===== src/rtl/mem_arb_pkg.sv =====
// mem_arb_pkg -- shared types and constants for the instruction/data memory
// arbiter.
//   arb_state_t      : arbiter FSM state encoding
//   BURST_W          : width of the data-burst counter
//   MAX_DM_BURST_DEF : default number of back-to-back data grants allowed
//                      while a fetch is waiting
//   burst_sat_inc    : saturating increment for the burst counter
package mem_arb_pkg;

    typedef enum logic [1:0] {
        ST_IDLE    = 2'd0,
        ST_IF_BUSY = 2'd1,
        ST_DM_BUSY = 2'd2,
        ST_RESP    = 2'd3
    } arb_state_t;

    localparam int BURST_W          = 4;
    localparam int MAX_DM_BURST_DEF = 4;

    // Increment that sticks at all-ones instead of wrapping.
    function automatic logic [BURST_W-1:0] burst_sat_inc(input logic [BURST_W-1:0] cnt);
        if (cnt == {BURST_W{1'b1}}) begin
            burst_sat_inc = cnt;
        end else begin
            burst_sat_inc = cnt + BURST_W'(1);
        end
    endfunction

endpackage


===== src/rtl/mem_arb_perf.sv =====
// mem_arb_perf -- stall-cycle performance counters for mem_arbiter.
// Only instantiated when MEM_ARB_PERF_EN is defined.
// Ports:
//   clk, reset            : clock, synchronous active-high reset
//   if_stall, dm_stall    : stall indications from the arbiter
//   perf_if_wait          : cycles if_stall was high (wraps at 2^32)
//   perf_dm_wait          : cycles dm_stall was high (wraps at 2^32)
module mem_arb_perf (
    input  logic        clk,
    input  logic        reset,
    input  logic        if_stall,
    input  logic        dm_stall,
    output logic [31:0] perf_if_wait,
    output logic [31:0] perf_dm_wait
);

    // Free-running wait counters, each advancing while its stall is high.
    always_ff @(posedge clk) begin
        if (reset) begin
            perf_if_wait <= 32'd0;
            perf_dm_wait <= 32'd0;
        end else begin
            if (if_stall) begin
                perf_if_wait <= perf_if_wait + 32'd1;
            end
            if (dm_stall) begin
                perf_dm_wait <= perf_dm_wait + 32'd1;
            end
        end
    end

endmodule


===== src/rtl/mem_arbiter.sv =====
// mem_arbiter -- arbitrates instruction-fetch and data requests onto one
// shared single-port memory. Data wins by default, but after MAX_DM_BURST
// consecutive data grants with a fetch waiting, the fetch is served.
// Every transaction runs IDLE -> BUSY -> RESP, so the fastest turnaround is
// one transaction per three cycles.
// Optional feature: define MEM_ARB_PERF_EN to add the perf_if_wait /
// perf_dm_wait stall-cycle counters.
// Ports:
//   clk, reset                       : clock, synchronous active-high reset
//   if_req/if_addr -> if_rdata/if_ready : fetch requester
//   dm_req/dm_we/dm_addr/dm_wdata -> dm_rdata/dm_ready : data requester
//   mem_req/mem_we/mem_addr/mem_wdata, mem_rdata/mem_ack : memory port
//   if_stall, dm_stall               : request pending and not yet ready
//   perf_if_wait, perf_dm_wait       : stall counters (MEM_ARB_PERF_EN only)
module mem_arbiter
    import mem_arb_pkg::*;
#(
    parameter int MAX_DM_BURST = MAX_DM_BURST_DEF
) (
    input  logic        clk,
    input  logic        reset,
    input  logic        if_req,
    input  logic [31:0] if_addr,
    output logic [31:0] if_rdata,
    output logic        if_ready,
    input  logic        dm_req,
    input  logic        dm_we,
    input  logic [31:0] dm_addr,
    input  logic [31:0] dm_wdata,
    output logic [31:0] dm_rdata,
    output logic        dm_ready,
    output logic        mem_req,
    output logic        mem_we,
    output logic [31:0] mem_addr,
    output logic [31:0] mem_wdata,
    input  logic [31:0] mem_rdata,
    input  logic        mem_ack,
    output logic        if_stall,
    output logic        dm_stall
`ifdef MEM_ARB_PERF_EN
    ,
    output logic [31:0] perf_if_wait,
    output logic [31:0] perf_dm_wait
`endif
);

    localparam logic [BURST_W-1:0] MAX_BURST_C = BURST_W'(MAX_DM_BURST);

    arb_state_t         state_r;
    arb_state_t         state_s;
    logic [BURST_W-1:0] burst_cnt_r;
    logic               grant_dm_s;
    logic               grant_if_s;
    logic               if_done_s;
    logic               dm_done_s;

    // Completion only counts in the matching BUSY state; stray acks vanish.
    assign if_done_s = (state_r == ST_IF_BUSY) && mem_ack;
    assign dm_done_s = (state_r == ST_DM_BUSY) && mem_ack;

    // Next-state and grant decode; requests are only looked at in IDLE.
    always_comb begin
        state_s    = state_r;
        grant_dm_s = 1'b0;
        grant_if_s = 1'b0;
        case (state_r)
            ST_IDLE: begin
                if (dm_req && (!if_req || (burst_cnt_r < MAX_BURST_C))) begin
                    state_s    = ST_DM_BUSY;
                    grant_dm_s = 1'b1;
                end else if (if_req) begin
                    state_s    = ST_IF_BUSY;
                    grant_if_s = 1'b1;
                end else begin
                    state_s = ST_IDLE;
                end
            end
            ST_IF_BUSY, ST_DM_BUSY: begin
                if (mem_ack) begin
                    state_s = ST_RESP;
                end else begin
                    state_s = state_r;
                end
            end
            ST_RESP: begin
                state_s = ST_IDLE;
            end
            default: begin
                state_s = ST_IDLE;
            end
        endcase
    end

    // State register.
    always_ff @(posedge clk) begin
        if (reset) begin
            state_r <= ST_IDLE;
        end else begin
            state_r <= state_s;
        end
    end

    // Data-burst counter: only meaningful while a fetch is actually waiting.
    always_ff @(posedge clk) begin
        if (reset) begin
            burst_cnt_r <= '0;
        end else if (grant_if_s) begin
            burst_cnt_r <= '0;
        end else if (grant_dm_s) begin
            if (if_req) begin
                burst_cnt_r <= burst_sat_inc(burst_cnt_r);
            end else begin
                burst_cnt_r <= '0;
            end
        end
    end

    // Memory command registers: loaded at grant, frozen until the ack.
    // A fetch leaves mem_wdata at whatever the last data grant put there.
    always_ff @(posedge clk) begin
        if (reset) begin
            mem_req   <= 1'b0;
            mem_we    <= 1'b0;
            mem_addr  <= 32'd0;
            mem_wdata <= 32'd0;
        end else if (grant_dm_s) begin
            mem_req   <= 1'b1;
            mem_we    <= dm_we;
            mem_addr  <= dm_addr;
            mem_wdata <= dm_wdata;
        end else if (grant_if_s) begin
            mem_req  <= 1'b1;
            mem_we   <= 1'b0;
            mem_addr <= if_addr;
        end else if (if_done_s || dm_done_s) begin
            mem_req <= 1'b0;
            mem_we  <= 1'b0;
        end
    end

    // Response capture: ready pulses cover exactly the RESP cycle.
    always_ff @(posedge clk) begin
        if (reset) begin
            if_rdata <= 32'd0;
            dm_rdata <= 32'd0;
            if_ready <= 1'b0;
            dm_ready <= 1'b0;
        end else begin
            if_ready <= if_done_s;
            dm_ready <= dm_done_s;
            if (if_done_s) begin
                if_rdata <= mem_rdata;
            end
            // mem_we still holds the granted dm_we here; stores keep dm_rdata.
            if (dm_done_s && !mem_we) begin
                dm_rdata <= mem_rdata;
            end
        end
    end

    assign if_stall = if_req && !if_ready;
    assign dm_stall = dm_req && !dm_ready;

`ifdef MEM_ARB_PERF_EN
    mem_arb_perf u_perf (
        .clk          (clk),
        .reset        (reset),
        .if_stall     (if_stall),
        .dm_stall     (dm_stall),
        .perf_if_wait (perf_if_wait),
        .perf_dm_wait (perf_dm_wait)
    );
`endif

endmodule


===== config.mk =====
export PLATFORM = asap7
export DESIGN_NAME = mem_arbiter
export DESIGN_NICKNAME = d
export VERILOG_FILES = /design/src/rtl/mem_arb_pkg.sv /design/src/rtl/mem_arb_perf.sv /design/src/rtl/mem_arbiter.sv
export SDC_FILE = /design/constraint.sdc
export NUM_CORES = 1
export LEC_CHECK = 0
export CAP_MARGIN = 20
export CORE_MARGIN = 1.2
export CORE_UTILIZATION = 60
export CORNER = BC
export CTS_CLUSTER_DIAMETER = 8
export CTS_CLUSTER_SIZE = 20
export DETAILED_ROUTE_END_ITERATION = 7
export DONT_BUFFER_PORTS = 1
export PLACE_DENSITY = 0.78
export SYNTH_ARGS = -nofsm -noshare
export SYNTH_HDL_FRONTEND = slang
export SYNTH_SLANG_ARGS = --single-unit

===== constraint.sdc =====
# times in ps, capacitances in fF
create_clock -name clk -period 280 [get_ports clk]
set_clock_uncertainty 5 [all_clocks]
set_input_delay 42 -clock clk [delete_from_list [all_inputs] [get_ports clk]]
set_output_delay 42 -clock clk [all_outputs]
set_load 1 [all_outputs]

# [Word-level counts from Yosys, hierarchy flattened]
# Index checks and enable logic that the tools add are counted.
[op_classes] add_sub_neg=1 n_eq_ne=6 shift=0 magnitude_cmp=1 div_mod_pow=0 n_reduce_logical=18 mux=18 n_bitwise=0 multipliers=0
[op_table] operator="2-to-1 mux 32 bit" count=2
[op_table] operator="2-to-1 mux 1 bit" count=11
[op_table] operator="2-to-1 mux 4 bit" count=2
[op_table] operator="logical AND 1 bit" count=6
[op_table] operator="one-hot mux 2 bit (3 select lines)" count=1
[op_table] operator="adder 4 x 1 -> 4 bit (second input constant)" count=1
[op_table] operator="equality test 2 bit (second input constant)" count=2
[op_table] operator="equality test 4 bit (second input constant)" count=1
[op_table] operator="zero test 1 bit" count=4
[op_table] operator="less-than comparator 4 x 3 -> 1 bit (second input constant)" count=1
[op_table] operator="2-to-1 mux 2 bit" count=2
[op_table] operator="inequality test 2 bit (second input constant)" count=2
[op_table] operator="OR reduction 2 bit" count=2
[op_table] operator="nonzero test 3 bit" count=1
[op_table] operator="equality test 2 x 1 -> 1 bit (second input constant)" count=1
[op_table] operator="zero test 2 bit" count=1
[op_table] operator="logical OR 1 bit" count=2
[op_table] operator="AND reduction 2 bit" count=1
[op_table] operator="nonzero test 2 bit" count=1
[word_totals] memories=0 out_inout_bits=134 ramBits=0 latchBits=0 ff_bits=138 wordCells=54 romBits=0 inputBits=134

# [Depth between registers and ports, before layout]
# Gate-level depths: netlist (run 1).
[logic_depth] word_depth=7 ltp_mapped=6 depth_no_buf=3

# [Worst setup path before layout (run 1)]
# OpenSTA, ideal clock, no wires.
[synth_timing] path_kind="reg2reg" startpoint="register burst_cnt_r[3]" endpoint="register mem_addr[10]" stages_incl_launch_ff=5 synth_period_minus_slack_ps=162.9 path_buffers=1 required_time_ps=259.8 setup_ps=15.2 slack_ps=117.1 t_arrival_ps=142.7 path_cell_list="DFFHQNx1 > NAND2x1 > BUFx2 > AO211x2 > OA211x2"
[synth_between] elab_chain_cells=6 word_cells_on_any_way=9 cone_classes="1 x order compare; 5 x mux; 3 x reduce/logical"
[synth_lines] element="start: declaration" line="mem_arbiter.sv:51" rtl="logic [BURST_W-1:0] burst_cnt_r;"
[synth_lines] element="start signal: assignment" line="mem_arbiter.sv:111" rtl="burst_cnt_r <= burst_sat_inc(burst_cnt_r);"
[synth_lines] element="less-than comparator 4 x 3 -> 1 bit *" line="mem_arbiter.sv:68" rtl="if (dm_req && (!if_req || (burst_cnt_r < MAX_BURST_C))) begin"
[synth_lines] element="logical OR 1 bit *" line="mem_arbiter.sv:68"
[synth_lines] element="logical AND 1 bit *" line="mem_arbiter.sv:68"
[synth_lines] element="2-to-1 mux 1 bit" line="mem_arbiter.sv:68"
[synth_lines] element="2-to-1 mux 1 bit" line="mem_arbiter.sv:66" rtl="case (state_r)"
[synth_lines] element="2-to-1 mux 32 bit / nonzero test 2 bit (equally long branches)"
[synth_lines] element="end signal: assignment" line="mem_arbiter.sv:129" rtl="mem_addr <= dm_addr;"
[synth_lines] element="end signal: assignment" line="mem_arbiter.sv:134" rtl="mem_addr <= if_addr;"
[synth_lines] element="end: declaration" line="mem_arbiter.sv:34" rtl="output logic [31:0] mem_addr,"
# Mark *: on every way between the ends. The rest lies on a longest branch, timed or not.
# A chain may end at the register's enable or synchronous reset.

# [Final worst setup path (run 1)]
[layout_timing] startpoint="register state_r[0]" endpoint="register mem_wdata[31]"
[layout_between] elab_chain_cells=2
[layout_lines] element="start: declaration" line="mem_arbiter.sv:49" rtl="arb_state_t state_r;"
[layout_lines] element="start signal: assignment" line="mem_arbiter.sv:99" rtl="state_r <= state_s;"
[layout_lines] element="zero test 2 bit" line="mem_arbiter.sv:66"
[layout_lines] element="2-to-1 mux 1 bit" line="mem_arbiter.sv:66"
[layout_lines] element="end signal: assignment" line="mem_arbiter.sv:130" rtl="mem_wdata <= dm_wdata;"
[layout_lines] element="end: declaration" line="mem_arbiter.sv:35" rtl="output logic [31:0] mem_wdata,"
# Every way passes these cells.

==> impl_metrics.toml, run 1 <==
[min_path]
hold_depth = 4
hp-start = "dm_wdata[24]"
min_to = "mem_wdata[24]"
hp-class = "input pin to flop"

[placed_design]
dp_slack_ps = 45.7
port_buffers = 0
place_hpwl_mm = 1.64
routabilityCongestion = 0.563

[cts]
numCtsBuffers = 17
insertion_delay_ps = 61
cts-root-buf = "BUFx4"
clock_sinks = 138
htree_levels = 4
cts_tree = "done"
cts_hold_buf = 99
path_clk_slew_ps = 12
cts_setup_buffers = 0
clk_path_buf_depth = 2

[timing]
post-route-period-util_pct = 90.6
fin_crit_ps = 254
slew_headroom_pct = 62.9
worst_slew_pin_slew_ps = 119
finalWorstSetupSlack_ps = 26.2
setup_violations = 0
rsz0062_at_grt = "false"
setup_tns_ps = 0
drv_slew = 0
max_freq_ghz = 3.94
finalHoldViolCount = 0

[critical_path]
required_ps = 332
end_kind = "flop"
critPathMaxFanout = 32
worstPathArrival_ps = 305
reg2reg_from = "state_r[0]"
r2r_cells = 5
r2r_slack_ps = 26
crit_type = "flop to flop"
timing.rr.end = "mem_wdata[31]"
cp-start-kind = "flop"

[synthesis]
synth_fp_nets = 923
synth_area_um2 = 105
syn_inst = 789
yosysSeqAreaShare_pct = 38.3
avgSynthCellArea_um2 = 0.133
ys_top_cells_by_area = "DFFHQNx1 (38%), OA211x2 (11%), AOI211x1 (11%)"
yosys.area.top_type_share_pct = 38.3
yosys_register_bits = 138
synth_cell_type_count = 28
yosysWarnings = 1
yosysTopAreaCell = "DFFHQNx1"

[floorplanning]
row_count = 48
die_w_um = 15.6
start_util_pct = 61.4
dieArea_um2 = 244
die_h_um = 15.6
core-area_um2 = 171
ios = 268

[power]
p_leak_nw = 62.7
peakVddDrop_mv = 6.36
swShare_pct = 26.5
p_clk_share_pct = 42.0
seqPwrFrac_pct = 39.4
p_comb_share_pct = 18.6
power_per_cell_area_nw_per_um2 = 20000
p_sw_w = 0.000613
p_int_w = 0.00170

[detailed_routing]
drt-m2-wl_um = 802
m4_length_um = 399
m3_wirelength_mm = 1.13
totalWireLength_mm = 2.50
remaining_drc_errors = 0
drt_iter0_drc = 267
vias = 7743
via_per_inst = 8.19
wl_per_cell_um = 2.64
first_pass_iters = 4
ant_nets = 0

[finish]
drive_above_1_share_pct = 35.3
antenna_cells = 0
final_nets = 970
syn2layout_area_growth_pct = 10.1

[global_routing]
grtUsageTotal_pct = 12.0
grt_pass1_wl_mm = 3.83
grt-ovfl-total = 0
grt_max_degree = 76
grt_pass1_vias = 7274

[outcome]
status = "complete, no violations"

[run]
cap_violations = 0
power by group through the flow:
stage / logic (W) / registers [W] / clock network [W]
after floorplan: 0.000410 / 0.000923 / 0
after global routing: 0.000450 / 0.000915 / 0.00100
final: 0.000430 / 0.000912 / 0.000973
after detailed placement: 0.000383 / 0.000933 / 0
after CTS: 0.000428 / 0.000912 / 0.000978
after global placement: 0.000377 / 0.000933 / 0
how the worst max path moves through the flow:
stage | from | endpoint | slack [ps] | depth (start not counted)
floorplan | burst_cnt_r[3] | mem_addr[10] | 117 | 4
global placement | state_r[0] | mem_wdata[4] | 50 | 4
detailed placement | state_r[0] | mem_wdata[3] | 46 | 4
CTS | state_r[0] | mem_wdata[31] | 31 | 5
global route | state_r[0] | mem_wdata[31] | 22 | 5
finish | state_r[0] | mem_wdata[31] | 26 | 5
metrics by stage:
| step | instance area (um2) | cells | hold slack [ps] | total power, W | utilization (%) |
|---|---|---|---|---|---|
| CTS | 115 | 943 | 0.151 | 0.00232 | 67.6 |
| global placement | 101 | 812 | 35.4 | 0.00131 | 59.2 |
| detailed placement | 101 | 812 | 35.0 | 0.00132 | 59.2 |
| floorplan | 105 | 789 | 34.0 | 0.00133 | - |
| finish | 116 | 945 | 2.77 | 0.00232 | 67.7 |
| global route | 116 | 945 | 0.0129 | 0.00237 | 67.7 |
Yosys cell counts (all sizes together):
library cell,count
NAND3,2
OR4,33
AND3,5
DFFHQN,138
AND4,34
AOI21,1
AOI211,65
INV,205
BUF,88
OA211,100
AO22,1
AO211,32
AND2,7
OA21,4
NAND2,2
NOR2,1
OA31,2
AND5,33
XOR2,1
OA221,1
AO21,34
worst max-delay path: stages, from the launching register on:
cell and delay [ps]:
DFFHQNx2 70, NAND3x2 49, AO21x1 25, BUFx3 42, AOI211x1 27, BUFx2 19
logic make-up after synthesis:
| family | Yosys count | share of synthesized area [%] |
|---|---|---|
| AND/OR/NAND/NOR | 117 | 12.1 |
| XOR/XNOR | 1 | 0.167 |
| AO/OA/AOI/OAI | 240 | 33.2 |
| flip-flops | 138 | 38.3 |
| buffers and inverters | 293 | 16.2 |
layout make-up:
cell class / count / area [um2]
inverters: 205 / 9.00
flip-flops and latches: 138 / 40.3
repair buffers: 116 / 8.89
multi-input cells: 358 / 47.7
clock inverters: 6 / 0.816
fillers: 742 / 55.2
well taps: 96 / 2.80
clock buffers: 26 / 6.12
routing by layer:
metal	GRT usage, %	vias up	part of all wire [%]
M1	-	2858	-
M2	25.6	3925	32
M3	22.4	790	45
M4	6.64	170	16
M5	4.68	0	6.6
M6	0	0	0
M7	0	-	0
layout by cell type, fill, tap and decap left out, types with 2 or more instances in the layout:
master / netlist / layout
BUFx3: 13 / 13
INVx5: 0 / 3
BUFx6f: 10 / 2
BUFx2: 59 / 101
BUFx12: 0 / 4
AND3x1: 3 / 3
OR4x1: 33 / 33
INVx2: 2 / 2
AND5x1: 33 / 33
BUFx10: 0 / 16
AND3x4: 2 / 2
BUFx24: 0 / 4
OA211x2: 100 / 100
OA31x2: 2 / 2
AO211x2: 32 / 32
INVx1: 203 / 203
OA21x2: 4 / 4
AND2x2: 7 / 7
AO21x1: 34 / 34
NAND2x1: 2 / 2
AOI211x1: 65 / 65
DFFHQNx1: 138 / 137
AND4x1: 34 / 34
sequential cells by signal (all words and copies together) (netlist names), 2 cells and up:
| signal | flops |
|---|---|
| mem_addr | 32 |
| mem_wdata | 32 |
| burst_cnt_r | 4 |
| state_r | 2 |
| dm_rdata | 32 |
| if_rdata | 32 |
Note: power is estimated with default switching activity, not from simulation.
==> run 2: changes to the inputs <==
- RECOVER_POWER: not set -> 50
==> impl_metrics.toml, run 2 (synthesized netlist as in run 1, its figures left out) <==
[placed_design]
port_buffers = 0
place_inst = 812
place_hpwl_mm = 1.64
dp_slack_ps = 45.7
dpl_cell_area_um2 = 101
routabilityCongestion = 0.563

[detailed_routing]
ant_nets = 0
first_pass_iters = 4
remaining_drc_errors = 0
totalWireLength_mm = 2.50
wl_per_cell_um = 2.65
via_per_inst = 8.22
drt_iter0_drc = 266
vias = 7772

[timing]
setup_tns_ps = 0
finalHoldViolCount = 0
max_freq_ghz = 3.94
hold-worst-slack_ps = 2.69
worst_slew_pin_slew_ps = 120
rsz0062_at_grt = "false"
setup_violations = 0
post-route-period-util_pct = 90.6
drv_slew = 0
fin_crit_ps = 254
slew_headroom_pct = 62.6
finalWorstSetupSlack_ps = 26.3

[cts]
clk_path_buf_depth = 2
cts_setup_buffers = 0
path_clk_slew_ps = 12
clock_sinks = 138
htree_levels = 4
cts_tree = "done"
cts-root-buf = "BUFx4"
insertion_delay_ps = 61
numCtsBuffers = 17
cts_hold_buf = 99

[run]
cap_violations = 0

[power]
p_leak_nw = 62.6
power_per_cell_area_nw_per_um2 = 20000
peakVddDrop_mv = 6.36

[critical_path]
required_ps = 332
path_cells = "NAND3x2 -> AO21x1 -> BUFx3 -> AOI211x1 -> BUFx2"
r2r_cells = 5
end_kind = "flop"
crit_type = "flop to flop"
path_depth = 5
critPathMaxFanout = 32
critPathMaxStageDelay_ps = 70
crit_buf_inv = 2
worstPathArrival_ps = 305
slowest_stage = "DFFHQNx2"
crit_family = "flip-flops"
cp-start-kind = "flop"

[finish]
final_nets = 970
stdcell_area_um2 = 116
antenna_cells = 0
final_common_cell = "INVx1"
syn2layout_area_growth_pct = 10.1
drive_above_1_share_pct = 35.3
fin_cells = 945
final_cell_mix = "INVx1 (203), DFFHQNx1 (137), BUFx2 (102), OA211x2 (100), AOI211x1 (65)"

[floorplanning]
start_util_pct = 61.4
row_count = 48
dieArea_um2 = 244
core-area_um2 = 171
die_h_um = 15.6
ios = 268
die_w_um = 15.6

[outcome]
status = "complete, no violations"

[min_path]
hold_depth = 4
hp-class = "input pin to flop"

[global_routing]
grtUsageTotal_pct = 12.0
grt_pass1_vias = 7274
grt_pass1_wl_mm = 3.83
grt-ovfl-total = 0
grt_max_degree = 76
-- run 2: per-layer routing --
metal  share of wire, %  global-route usage (%)  vias to the layer above  routed length (um)
M1                    -                       -                     2858                   -
M2                   32                    25.6                     3992                 810
M3                   45                    22.4                      760                1130
M4                   16                    6.64                      162                 389
M5                  6.6                    4.68                        0                 164
M6                    0                       0                        0                   0
M7                    0                       0                        -                   0
-- run 2: worst paths after layout --
path | start | slack (ps) | end
setup / recovery | state_r[0] | 26 | mem_wdata[31]
hold / removal | dm_wdata[24] | 3 | mem_wdata[24]
setup reg to reg | state_r[0] | 26 | mem_wdata[31]
hold reg to reg | mem_wdata[20] | 35 | mem_wdata[20]
-- run 2: worst min-delay path, cell delays in order --
cell	delay, ps
BUFx2	11
INVx1	4
OA211x2	16
AOI211x1	7
-- run 2: through the flow --
step / util, % / total power, W
2_1_floorplan: - / 0.00133
4_1_cts: 67.6 / 0.00232
5_1_grt: 67.7 / 0.00237
3_5_place_dp: 59.2 / 0.00132
6_report: 67.7 / 0.00232
3_3_place_gp: 59.2 / 0.00131
-- run 2: cell type report --
class | count | area (um2)
Fill cell | 743 | 55.2
Inverter | 205 | 9.00
Clock inverter | 6 | 0.816
Clock buffer | 26 | 6.12
Tap cell | 96 | 2.80
Sequential cell | 138 | 40.3
Multi-Input combinational cell | 358 | 47.7
Timing Repair Buffer | 116 | 8.88
-- run 2: report_power, final --
group	internal (W)	switching, W	total [W]
registers	0.000867	0.0000448	0.000912
clock network	0.000642	0.000331	0.000974
logic	0.000192	0.000238	0.000430
